File: src/rtl/axil_reg_responder.sv
// +----------------------------------------------------------------------------+
// | axil_reg_responder                                                         |
// | AXI4-Lite slave holding NREGS control registers with per-register strobes. |
// | Revision: 1.0                                                              |
// +----------------------------------------------------------------------------+
`default_nettype none

module axil_reg_responder #(
  parameter int ADDR_WIDTH = 8,
  parameter int DATA_WIDTH = 32,
  parameter int NREGS      = 8
) (
  input  logic                        clk,
  input  logic                        resn,
  input  logic [ADDR_WIDTH-1:0]       aw_addr,
  input  logic                        aw_valid,
  output logic                        aw_ready,
  input  logic [DATA_WIDTH-1:0]       w_data,
  input  logic [DATA_WIDTH/8-1:0]     w_strb,
  input  logic                        w_valid,
  output logic                        w_ready,
  output logic                        b_valid,
  input  logic                        b_ready,
  input  logic [ADDR_WIDTH-1:0]       ar_addr,
  input  logic                        ar_valid,
  output logic                        ar_ready,
  output logic [DATA_WIDTH-1:0]       r_data,
  output logic                        r_valid,
  input  logic                        r_ready,
  output logic [NREGS*DATA_WIDTH-1:0] reg_o,
  output logic [NREGS-1:0]            wr_pulse
);

  localparam int IW = ADDR_WIDTH - 2;
  localparam int SW = DATA_WIDTH / 8;

  typedef enum logic [1:0] {
    W_IDLE = 2'd0,
    W_ACK  = 2'd1,
    W_RESP = 2'd2
  } w_state_t;

  typedef enum logic [1:0] {
    R_IDLE = 2'd0,
    R_ACK  = 2'd1,
    R_DATA = 2'd2
  } r_state_t;

  w_state_t              w_state_q, w_state_d;
  logic                  aw_rdy_q, aw_rdy_d;
  logic                  b_valid_q, b_valid_d;
  logic [NREGS-1:0]      wr_pulse_q, wr_pulse_d;
  logic [DATA_WIDTH-1:0] regs_q [NREGS];
  logic [DATA_WIDTH-1:0] regs_d [NREGS];

  r_state_t              r_state_q, r_state_d;
  logic                  ar_rdy_q, ar_rdy_d;
  logic                  r_valid_q, r_valid_d;
  logic [DATA_WIDTH-1:0] r_data_q, r_data_d;

  logic [IW-1:0] w_idx;
  logic [IW-1:0] r_idx;
  logic          unused_addr_bits;

  assign w_idx            = aw_addr[ADDR_WIDTH-1:2];
  assign r_idx            = ar_addr[ADDR_WIDTH-1:2];
  assign unused_addr_bits = ^{aw_addr[1:0], ar_addr[1:0]};

  // W_ACK spends one cycle raising the readies and commits on the edge where they are high.
  always_comb begin
    w_state_d  = w_state_q;
    aw_rdy_d   = 1'b0;
    b_valid_d  = b_valid_q;
    wr_pulse_d = '0;
    regs_d     = regs_q;
    case (w_state_q)
      W_IDLE: begin
        if (aw_valid && w_valid) w_state_d = W_ACK;
      end
      W_ACK: begin
        if (!aw_rdy_q) begin
          aw_rdy_d = 1'b1;
        end else begin
          w_state_d = W_RESP;
          b_valid_d = 1'b1;
          // Out-of-range indices match no k, so they commit nothing and raise no strobe.
          for (int k = 0; k < NREGS; k++) begin
            if (w_idx == IW'(k)) begin
              wr_pulse_d[k] = 1'b1;
              for (int b = 0; b < SW; b++) begin
                if (w_strb[b]) regs_d[k][b*8 +: 8] = w_data[b*8 +: 8];
              end
            end
          end
        end
      end
      W_RESP: begin
        if (b_ready) begin
          b_valid_d = 1'b0;
          w_state_d = W_IDLE;
        end
      end
      default: w_state_d = W_IDLE;
    endcase
  end

  always_comb begin
    r_state_d = r_state_q;
    ar_rdy_d  = 1'b0;
    r_valid_d = r_valid_q;
    r_data_d  = r_data_q;
    case (r_state_q)
      R_IDLE: begin
        if (ar_valid) r_state_d = R_ACK;
      end
      R_ACK: begin
        if (!ar_rdy_q) begin
          ar_rdy_d = 1'b1;
        end else begin
          r_state_d = R_DATA;
          r_valid_d = 1'b1;
          r_data_d  = '0;
          // Sampling regs_q gives the pre-write value when a write commits on the same edge.
          for (int k = 0; k < NREGS; k++) begin
            if (r_idx == IW'(k)) r_data_d = regs_q[k];
          end
        end
      end
      R_DATA: begin
        if (r_ready) begin
          r_valid_d = 1'b0;
          r_state_d = R_IDLE;
        end
      end
      default: r_state_d = R_IDLE;
    endcase
  end

  always_ff @(posedge clk or negedge resn) begin
    if (!resn) begin
      w_state_q  <= W_IDLE;
      aw_rdy_q   <= 1'b0;
      b_valid_q  <= 1'b0;
      wr_pulse_q <= '0;
      for (int k = 0; k < NREGS; k++) regs_q[k] <= '0;
      r_state_q  <= R_IDLE;
      ar_rdy_q   <= 1'b0;
      r_valid_q  <= 1'b0;
      r_data_q   <= '0;
    end else begin
      w_state_q  <= w_state_d;
      aw_rdy_q   <= aw_rdy_d;
      b_valid_q  <= b_valid_d;
      wr_pulse_q <= wr_pulse_d;
      for (int k = 0; k < NREGS; k++) regs_q[k] <= regs_d[k];
      r_state_q  <= r_state_d;
      ar_rdy_q   <= ar_rdy_d;
      r_valid_q  <= r_valid_d;
      r_data_q   <= r_data_d;
    end
  end

  assign aw_ready = aw_rdy_q;
  assign w_ready  = aw_rdy_q;
  assign b_valid  = b_valid_q;
  assign wr_pulse = wr_pulse_q;
  assign ar_ready = ar_rdy_q;
  assign r_valid  = r_valid_q;
  assign r_data   = r_data_q;

  generate
    for (genvar g = 0; g < NREGS; g++) begin : g_flat
      assign reg_o[g*DATA_WIDTH +: DATA_WIDTH] = regs_q[g];
    end
  endgenerate

endmodule

`default_nettype wire

File: config.mk
export PLATFORM = asap7
export DESIGN_NAME = axil_reg_responder
export DESIGN_NICKNAME = d
export VERILOG_FILES = /design/src/rtl/axil_reg_responder.sv
export SDC_FILE = /design/constraint.sdc
export NUM_CORES = 1
export LEC_CHECK = 0
export ABC_AREA = 0
export BUFFER_PORTS_ARGS = -buffer_cell BUFx4_ASAP7_75t_R
export CAP_MARGIN = 20
export CORE_MARGIN = 1
export CORE_UTILIZATION = 40
export CORNER = TC
export DETAILED_ROUTE_END_ITERATION = 16
export GPL_ROUTABILITY_DRIVEN = 0
export GPL_TIMING_DRIVEN = 0
export PLACE_DENSITY = 0.7
export SLEW_MARGIN = 10
export SYNTH_ARGS = -nofsm -noshare
export SYNTH_HDL_FRONTEND = slang
export SYNTH_SLANG_ARGS = --single-unit
File: constraint.sdc
# times in ps, capacitances in fF
create_clock -name clk -period 340 [get_ports clk]
set_clock_uncertainty 20 [all_clocks]
set_input_delay 34 -clock clk [delete_from_list [all_inputs] [get_ports clk]]
set_output_delay 34 -clock clk [all_outputs]
set_load 1 [all_outputs]
Word level (Yosys, flattened, before mapping). Index checks and enable logic that the tools add are counted.

Register bits: 304. Input port bits: 59. Output and inout port bits: 301. Logic and storage cells: 144.

Equal/unequal tests: 24. Multiplexer cells: 36. Reduce and logical (&&, ||, !) cells: 44.

Operator list (count): $mux W32 (8); $reduce_and A4 Y1 (32); $eq A6 B3 Y1 const B (8); $eq A6 B2 Y1 const B (4); $mux W1 (16); $mux W8 (2); $eq A6 B1 Y1 const B (2); $logic_not A6 Y1 (2); $mux W2 (6); $ne A2 B2 Y1 const B (6); $pmux W2 S3 (2); $reduce_and A3 Y1 (4); $eq A2 B1 Y1 const B (2); $eq A2 B2 Y1 const B (2); $logic_not A2 Y1 (2); $pmux W1 S2 (2); $reduce_bool A2 Y1 (2); $reduce_and A2 Y1 (1); $logic_and A1 B1 Y1 (1).

Longest topological paths before layout. Gate-level depths: netlist of the first run.

Depth after elaboration: 9. Depth in mapped cells: 8. Gate-level depth less buffers: 5.

Least setup slack after synthesis of the first run. Ideal clock, no wire load.

Path kind: flip-flop to flip-flop. Start point: register w_state_q[0]. End point: register regs_q (netlist bit reg_o[205]). Library setup time: 8.5 ps. Arrival time: 271.0 ps. Data required time: 311.5 ps. Path slack: 40.5 ps. Stages on the path, launching flop included: 9. Path buffers: 3. Clock period less this slack: 299.5 ps. Cells stage by stage: DFFASRHQNx1 > NOR2x2 > AND3x1 > BUFx3 > AND3x1 > BUFx3 > BUFx3 > NOR2x1 > AO21x1.

Longest elaborated chain between the ends: 2.

Ends and longest elaborated chain: start, declared (RTL line 49) `w_state_t w_state_q, w_state_d;`; start signal, assigned (RTL line 151) `w_state_q <= w_state_d;`; $eq A2 B1 Y1 (RTL line 76) `case (w_state_q)`; $reduce_and A4 Y1 (no source line); end, declared (RTL line 53) `logic [DATA_WIDTH-1:0] regs_q [NREGS];`.

Every way passes these cells. A chain may end at the register's enable or synchronous reset.

Worst setup path in the final report of the first run.
Start point: register w_state_q[0]. End point: register regs_q (netlist bit reg_o[190]).

The elaborated chain is that of the path after synthesis.

==> reports/metrics.csv, run 1 <==
metric;value;unit
p_comb_frac;0.297;
reg2reg_depth;8;
placed_cells;2350;
worstReg2RegStart;w_state_q[0];
required;402;ps
grt_pass1_wl;10400;um
area_growth_syn_to_layout;33.5;%
clkPwrFrac;0.279;
avgSynthCellArea;0.143;sq um
hold_viol;0;
min_period_over_period;0.982;
setup_viol;0;
die_w;25.3;um
placed_area;273;sq um
yosys.area.top_type;DFFASRHQNx1;
fmax;3000;MHz
hold_end;reg_o[152];
n_antenna_cell;0;
wire_per_inst;2.90;um
synth_most_common_cell;INVx1;
wl_m2;2530;um
ys.flop_type;DFFASRHQNx1;
synth_top_area_frac;0.531;
swShare;0.313;
grt_setup_unrepaired;false;
start_kind;flop;
synth_area_leaders;DFFASRHQNx1, AO21x1, NOR2x1;
cp_max_fo;10;
cts_tree;done;
start_util;0.402;
ios;360;
nets;2377;
postSynthCellCount;1517;
min_path_cells;4;
rows;86;
vias;18200;
rrSetupSlack;6;ps
grt_pass1_vias;16600;
clock_sinks;304;
synth_common_cells;INVx1, DFFASRHQNx1, AO21x1;
firstDrtPassIters;4;
endpoint_kind;flop;
htree_levels;1;
ys_warn_count;1;
setup.worst_path.class;flop to flop;
synthArstFlopShare;1.00;
grt_use_total;0.134;
grt_remaining_overflow;0;
tightest_slew;242;ps
leakagePower;272;nW
seq_area_frac_synth;0.531;
wl_m3;3520;um
ys_seq_elements;304;
hp-class;primary input to flop;
numCtsBuffers;18;
fin_area;290;sq um
vdd_drop_max;3.76;mV
slew_viol_final;0;
n_fill_cell;2804;
place_hpwl;5420;um
wl;7250;um
die_h;25.3;um
synth.cell_area;217;sq um
power.density;10200;nW/um^2
maxCapViolations;0;
grt_max_degree;104;
layout.cells.non_filler;2501;
routed_via_density;7.30;
worstPathArrival;395;ps
maxSlewHeadroom;0.245;
fin_crit;334;ps
hp-start;w_data[24];
ys_types;27;
root_buffer;BUFx8;
power.internal;2.02;mW
power_frac_seq;0.424;
drive_gt1_frac;0.318;
drc;0;
clockBufferDepth;3;
cts.clk_slew.worst_paths;22;ps
core;540;sq um
power_switching;0.924;mW
outcome;completed;
clock_latency;94;ps
r2r-end;reg_o[190];
drt-initial-drc-count;411;
dieArea;640;sq um
final_antenna_net_count;0;
io_buffers;355;
wl_m4;973;um
## power by group through the flow
stage,Combinational [mW],Clock [mW],Sequential [mW]
CTS,0.876,0.823,1.25
finish,0.876,0.822,1.25
floorplan,0.461,0,1.24
detailed placement,0.838,0,1.27
global placement,0.825,0,1.27
global route,0.917,0.852,1.26
## cells in the final DEF, fill, tap and decap left out, types with 6 or more instances in the layout
| cell type | instances |
|---|---|
| BUFx4 | 354 |
| INVx1 | 310 |
| DFFASRHQNx1 | 304 |
| TIEHIx1 | 304 |
| AO21x1 | 256 |
| NOR2x1 | 183 |
| BUFx2 | 182 |
| AND3x1 | 63 |
| OAI22x1 | 52 |
| AND4x1 | 43 |
| OA21x2 | 42 |
| OA22x2 | 39 |
| BUFx3 | 31 |
| NAND2x1 | 23 |
| AND2x2 | 18 |
| OR4x1 | 18 |
| AOI22x1 | 17 |
| OA222x2 | 16 |
| BUFx16f | 16 |
| BUFx8 | 7 |
| OR2x2 | 6 |
| OA211x2 | 6 |
## critical path: stages (launching register included)
cell         delay [ps]
DFFASRHQNx1          72
NOR2x2               27
AND3x1               31
BUFx2                33
AND3x1               30
BUFx3                29
BUFx3                36
NOR2x1               14
AO21x1               24
## per-layer routing
layer | vias up | global-route usage | share of wire
M1 | 6244 | - | -
M2 | 10100 | 0.315 | 0.35
M3 | 1640 | 0.273 | 0.48
M4 | 263 | 0.0389 | 0.13
M5 | 0 | 0.0276 | 0.032
M6 | 0 | 0 | 0
M7 | - | 0 | 0
## flip-flops by register name (all words and copies together) (netlist names)
signal     flops
aw_ready       1
r_state_q      2
reg_o        256
ar_ready       1
w_state_q      2
wr_pulse       8
r_valid        1
b_valid        1
r_data        32
## how the worst max path moves through the flow
stage / start / endpoint / slack (ps)
2_1_floorplan: w_state_q[0] / reg_o[205] / 41
3_3_place_gp: resn / reg_o[165] / -28
3_5_place_dp: ar_addr[6] / r_data[0] / -12
4_1_cts: aw_ready / reg_o[253] / 6
5_1_grt: w_state_q[0] / reg_o[190] / 1
6_report: w_state_q[0] / reg_o[190] / 6
## stage by stage
stage / TNS (ps) / worst slack [ps] / power, mW / hold slack (ps) / utilization
after CTS: 0 / 5.57 / 2.95 / 0.439 / 0.536
after detailed placement: -372 / -12.1 / 2.11 / 24.4 / 0.505
final: 0 / 6.12 / 2.95 / 2.13 / 0.537
after global placement: -2818 / -27.5 / 2.10 / 37.1 / 0.503
after floorplan: 0 / 40.5 / 1.70 / -7.16 / -
after global routing: 0 / 1.24 / 3.03 / 0.101 / 0.537
## area by class of cell
type	instances	area, sq um	share of cell area
buffer	89	7.16	0.0247
clock inverter	6	1.04	0.00357
sequential	304	115	0.397
clock buffer	25	6.79	0.0234
tie	304	13.3	0.0459
timing repair buffer	488	47.3	0.163
tap	172	5.02	0.0173
inverter	310	13.6	0.0468
multi-input combinational	803	80.6	0.278
## what timing repair did
action	CTS	global route
setup endpoints to repair	97	25
hold endpoints to repair	439	8
setup buffers	2	0
hold buffers	124	4
## cells by family (layout without fill, tap and decap cells)
logic type      count (synthesis)  count (layout)  synth area share
simple gates                  371             371             0.157
compound gates                432             432             0.214
flops                         304             304             0.531
buf+inv                       409             918            0.0987
other cells                     1             304          0.000201
Power figures use the tool's default switching activity.
==> inputs of run 2 (changes only) <==
--- a/config.mk
+++ b/config.mk
@@ -8,13 +8,15 @@
 export ABC_AREA = 0
 export BUFFER_PORTS_ARGS = -buffer_cell BUFx4_ASAP7_75t_R
 export CAP_MARGIN = 20
+export CELL_PAD_IN_SITES_DETAIL_PLACEMENT = 1
+export CELL_PAD_IN_SITES_GLOBAL_PLACEMENT = 1
 export CORE_MARGIN = 1
-export CORE_UTILIZATION = 40
+export CORE_UTILIZATION = 25
 export CORNER = TC
 export DETAILED_ROUTE_END_ITERATION = 16
 export GPL_ROUTABILITY_DRIVEN = 0
 export GPL_TIMING_DRIVEN = 0
-export PLACE_DENSITY = 0.7
+export PLACE_DENSITY = 0.59
 export SLEW_MARGIN = 10
 export SYNTH_ARGS = -nofsm -noshare
 export SYNTH_HDL_FRONTEND = slang
==> run 2 against run 1 <==
Against the previous run: die area grew 55%; cell count rose by 4.1%; sequential cell count is the same; non-clock buffer count is 4 higher; count of clock-buffer cells in the layout is 2 higher; via count is 1.5% higher; core utilization is 20 points lower; wire length grew 20%; fmax is 1.4% higher; highest routed layer unchanged.
==> reports/metrics.csv, run 2 (synthesis gave the netlist of run 1 again) <==
metric;value;unit;change
rows;108;;was 86
io_buffers;355;;unchanged
power_frac_seq;0.425;;was 0.424
n_antenna_cell;0;;unchanged
grt_use_total;0.103;;was 0.134
core;858;sq um;was 540 sq um
ff_latch_area;115;sq um;unchanged
die_w;31.5;um;was 25.3 um
numCtsBuffers;19;;was 18
grt_setup_unrepaired;false;;unchanged
fin_total_pwr;2.94;mW;was 2.95 mW
vdd_drop_max;3.41;mV;was 3.76 mV
maxSlewHeadroom;0.314;;was 0.245
clockBufferDepth;3;;unchanged
nets;2382;;was 2,377
required;389;ps;was 402 ps
maxCapViolations;0;;unchanged
vias;18500;;was 18,200
htree_levels;1;;unchanged
grt_remaining_overflow;0;;unchanged
setup.worst_path.class;flop to flop;;unchanged
start_util;0.253;;was 0.402
final_antenna_net_count;0;;unchanged
final_common_cell;BUFx4;;unchanged
drt-initial-drc-count;408;;was 411
multi_input_area;80.9;sq um;was 80.6 sq um
fin_crit;329;ps;was 334 ps
largest_reg_flops;256;;unchanged
area_growth_syn_to_layout;34.7;%;was 33.5%
grt_pass1_wl;12000;um;was 10,400 um
reg2reg_depth;6;;was 8
slew_viol_final;0;;unchanged
outcome;completed;;unchanged
drive_gt1_frac;0.320;;was 0.318
wl_m3;4130;um;was 3520 um
firstDrtPassIters;4;;unchanged
p_comb_frac;0.302;;was 0.297
utilization;0.341;;was 0.537
wl_m4;717;um;was 973 um
setup_viol;0;;unchanged
cp_max_fo;10;;unchanged
cts_tree;done;;unchanged
wl_m2;3520;um;was 2530 um
min_path_cells;4;;unchanged
wl;8670;um;was 7250 um
grt_max_degree;97;;was 104
fmax;3040;MHz;was 3000 MHz
most-common-layout-cells;BUFx4, INVx1, DFFASRHQNx1, TIEHIx1, AO21x1;;unchanged
start_kind;flop;;unchanged
endpoint_kind;flop;;unchanged
clkPwrFrac;0.273;;was 0.279
hp-class;primary input to flop;;unchanged
routed_via_density;7.11;;was 7.30
min_period_over_period;0.969;;was 0.982
clock_sinks;304;;unchanged
root_buffer;BUFx8;;unchanged
swShare;0.317;;was 0.313
grt_pass1_vias;17000;;was 16,600
worstPathArrival;379;ps;was 395 ps
ios;360;;unchanged
power.internal;2.01;mW;was 2.02 mW
power.density;10100;nW/um^2;was 10,200 nW/um^2
leakagePower;271;nW;was 272 nW
clock_latency;91;ps;was 94 ps
hold_viol;0;;unchanged
wire_per_inst;3.33;um;was 2.90 um
tightest_slew;219;ps;was 242 ps
drc;0;;unchanged
n_fill_cell;5024;;was 2,804
dieArea;991;sq um;was 640 sq um
cts.clk_slew.worst_paths;16;ps;was 22 ps
power_switching;0.933;mW;was 0.924 mW
die_h;31.5;um;was 25.3 um
place_hpwl;6440;um;was 5420 um
[run 2: cell count changes in the layout (fill, tap and decap cells not counted), sizes merged]
cell     previous run  this run
BUF               602       608
CKINVDC             2         0
[run 2: cell type report]
type	instances	share of cell area
Inverter	310	0.0463
Tap cell	271	0.0270
Multi-Input combinational cell	803	0.277
Clock inverter	4	0.00105
Clock buffer	27	0.0230
Tie cell	304	0.0454
Timing Repair Buffer	494	0.163
Sequential cell	304	0.394
Buffer	87	0.0237
[run 2: power by group through the flow]
stage,clock network (mW),logic [mW],registers (mW)
finish,0.804,0.890,1.25
global route,0.844,0.940,1.26
CTS,0.812,0.898,1.25
detailed placement,0,0.855,1.27
global placement,0,0.844,1.28
floorplan,0,0.461,1.24
[run 2: metal layers]
metal / GRT usage / part of all wire / up-vias
M1: - / - / 6253
M2: 0.251 / 0.41 / 10800
M3: 0.207 / 0.48 / 1227
M4: 0.0231 / 0.083 / 238
M5: 0.0212 / 0.035 / 0
M6: 0 / 0 / 0
M7: 0 / 0 / -
[run 2: critical path, stage by stage (launching register included)]
cell	delay, ps
DFFASRHQNx1	70
NOR2x2	27
AND4x1	44
BUFx2	40
AND2x4	37
BUFx3	34
OA21x2	28
[run 2: through the flow]
step | setup TNS, ps | instances | hold slack, ps | setup WS (ps) | cell area, sq um
2_1_floorplan | 0 | 1820 | -7.16 | 40.5 | 230
3_3_place_gp | -7849 | 2446 | 37.3 | -52.2 | 275
3_5_place_dp | -1091 | 2449 | 23.7 | -21.4 | 276
4_1_cts | -21.6 | 2609 | 0.0560 | -3.41 | 293
5_1_grt | 0 | 2604 | 0.396 | 0.678 | 293
6_report | 0 | 2604 | 3.75 | 10.7 | 293
[run 2: what timing repair did]
action / CTS / global route
setup buffers: 2 / 0
hold buffers: 134 / 0
setup endpoints to repair: 122 / 57
hold endpoints to repair: 397 / 0
pin swaps: 0 / 1
[run 2: final timing paths]
kind                               from          to  slack (ps)
hold / removal               w_data[15]  reg_o[239]           4
min in group asynchronous          resn   reg_o[40]          20
setup / recovery           w_state_q[0]  reg_o[136]          11
max in group asynchronous          resn  reg_o[158]          77
hold reg to reg               r_data[2]   r_data[2]          37
setup reg to reg           w_state_q[0]  reg_o[136]          11
==> inputs of run 3 (changes only) <==
--- a/config.mk
+++ b/config.mk
@@ -11,12 +11,12 @@
 export CELL_PAD_IN_SITES_DETAIL_PLACEMENT = 1
 export CELL_PAD_IN_SITES_GLOBAL_PLACEMENT = 1
 export CORE_MARGIN = 1
-export CORE_UTILIZATION = 25
+export CORE_UTILIZATION = 44
 export CORNER = TC
 export DETAILED_ROUTE_END_ITERATION = 16
 export GPL_ROUTABILITY_DRIVEN = 0
 export GPL_TIMING_DRIVEN = 0
-export PLACE_DENSITY = 0.59
+export PLACE_DENSITY = 0.89
 export SLEW_MARGIN = 10
 export SYNTH_ARGS = -nofsm -noshare
 export SYNTH_HDL_FRONTEND = slang
==> run 3 against run 2 <==
Against the previous run: critical path type unchanged; critical endpoint is now reg_o[167]; sequential share of layout area is 0.44 points higher; critical path depth is 1 higher; hold slack worse by 1.2 ps; fmax is 1.5% lower.
==> reports/metrics.csv, run 3 (synthesis gave the netlist of run 1 again) <==
metric;value;unit;change
maxSlewHeadroom;0.167;;was 0.314
slew_viol_final;0;;unchanged
slowest_delay;72;ps;was 70 ps
grt_remaining_overflow;0;;unchanged
slowest_stage;DFFASRHQNx1;;unchanged
nets;2377;;was 2,382
htree_levels;1;;unchanged
cp_max_fo;10;;unchanged
dieArea;587;sq um;was 991 sq um
fin_crit;334;ps;was 329 ps
grt_max_degree;97;;unchanged
wl_m2;2480;um;was 3520 um
io_buffers;355;;unchanged
layout.cells.non_filler;2492;;was 2,604
clkPwrFrac;0.273;;about the same
wire_per_inst;3.09;um;was 3.33 um
p_comb_frac;0.301;;was 0.302
worstPathArrival;386;ps;was 379 ps
core;484;sq um;was 858 sq um
grt_pass1_wl;11100;um;was 12,000 um
hp-class;primary input to flop;;unchanged
area_growth_syn_to_layout;33.2;%;was 34.7%
power_frac_seq;0.425;;about the same
vdd_drop_max;4.11;mV;was 3.41 mV
hold_viol;0;;unchanged
placed_cells;2340;;was 2,449
fmax;2990;MHz;was 3040 MHz
firstDrtPassIters;5;;was 4
tightest_slew;267;ps;was 219 ps
cts.clk_slew.worst_paths;19;ps;was 16 ps
clockBufferDepth;3;;unchanged
start_kind;flop;;unchanged
min_period_over_period;0.984;;was 0.969
power.density;10200;nW/um^2;was 10,100 nW/um^2
crit_chain;NOR2x2 -> BUFx3 -> AND4x1 -> AND2x2 -> BUFx2 -> AO21x1 -> BUFx2;;was NOR2x2 -> AND4x1 -> BUFx2 -> AND2x4 -> BUFx3 -> OA21x2
fin_area;289;sq um;was 293 sq um
final_common_cell;BUFx4;;unchanged
power_switching;0.937;mW;was 0.933 mW
outcome;completed;;unchanged
fin_total_pwr;2.95;mW;was 2.94 mW
clock_latency;91;ps;about the same
required;392;ps;was 389 ps
final.setup.worst_slack;5.59;ps;was 10.7 ps
rrSetupSlack;6;ps;was 11 ps
die_w;24.2;um;was 31.5 um
swShare;0.318;;was 0.317
place_hpwl;5560;um;was 6440 um
start_util;0.449;;was 0.253
setup_viol;0;;unchanged
vias;18800;;was 18,500
drive_gt1_frac;0.318;;was 0.320
numCtsBuffers;18;;was 19
utilization;0.598;;was 0.341
clock_sinks;304;;unchanged
drc;0;;unchanged
pre_cts_slack;-11.8;ps;was -21.4 ps
power.internal;2.01;mW;about the same
maxCapViolations;0;;unchanged
most-common-layout-cells;BUFx4, INVx1, DFFASRHQNx1, TIEHIx1, AO21x1;;unchanged
top_layer_used;M5;;unchanged
wl_m3;3830;um;was 4130 um
grt_pass1_vias;17400;;was 17,000
grt_use_total;0.156;;was 0.103
wl;7700;um;was 8670 um
largest_reg_flops;256;;unchanged
placed_area;273;sq um;was 276 sq um
n_antenna_cell;0;;unchanged
setup.worst_path.class;flop to flop;;unchanged
die_h;24.2;um;was 31.5 um
wl_m4;1090;um;was 717 um
rows;81;;was 108
final_antenna_net_count;0;;unchanged
n_fill_cell;3571;;was 5,024
drt-initial-drc-count;386;;was 408
leakagePower;272;nW;was 271 nW
worst_path_most_repeated_cell;BUFx2;;
cts_tree;done;;unchanged
root_buffer;BUFx8;;unchanged
endpoint_kind;flop;;unchanged
routed_via_density;7.55;;was 7.11
ios;360;;unchanged
==> run 3: cell types whose count changed in the layout (fill, tap and decap cells not counted), sizes merged <==
cell,previous run,this run
CKINVDC,0,1
BUF,608,602
INV,314,316
==> run 3: power groups by stage <==
stage	registers (mW)	logic (mW)	clock network, mW
after global routing	1.26	0.928	0.830
after CTS	1.25	0.879	0.799
final	1.25	0.888	0.805
after detailed placement	1.27	0.840	0
after global placement	1.27	0.821	0
after floorplan	1.24	0.461	0
==> run 3: metal layers <==
layer,global-route usage,vias to the layer above
M3,0.332,1830
M2,0.350,10500
M6,0,0
M4,0.0496,269
M5,0.0347,0
M1,-,6244
M7,0,-
==> run 3: through the flow <==
stage          hold WS [ps]  setup TNS, ps
6_report               2.57              0
4_1_cts              0.0994              0
5_1_grt               0.613         -0.615
2_1_floorplan         -7.16              0
3_5_place_dp           16.5           -263
3_3_place_gp           37.2          -2553
==> run 3: timing repair <==
item	4_1_cts	5_1_grt
gates resized for setup	0	6
pin swaps	0	1
setup buffers	2	2
endpoints found under the setup margin	93	70
hold buffers	120	2
endpoints found under the hold margin	378	5
==> run 3: final timing paths <==
check	from	to	depth (start not counted)
worst max-delay path	w_state_q[0]	reg_o[167]	7
worst min-delay path	w_strb[3]	reg_o[90]	4
max in group asynchronous	resn	r_data[28]	6
worst min register to register	r_data[24]	r_data[24]	1
min in group asynchronous	resn	reg_o[39]	4
worst max register to register	w_state_q[0]	reg_o[167]	7
==> run 3: area by class of cell <==
type                       count  area (sq um)  share of cell area
sequential                   304           115               0.398
multi-input combinational    803          80.9               0.279
timing repair buffer         484          46.9               0.162
inverter                     310          13.6              0.0469
tie                          304          13.3              0.0459
buffer                        93          7.41              0.0256
clock buffer                  25          6.59              0.0228
tap                          162          4.72              0.0163
clock inverter                 7         0.831             0.00287
==> run 3: critical path, delay by kind of cell, from the launching register on <==
family / cells / cell delay [ps]
flops: 1 / 72
compound gates: 1 / 27
buf+inv: 3 / 87
simple gates: 3 / 103
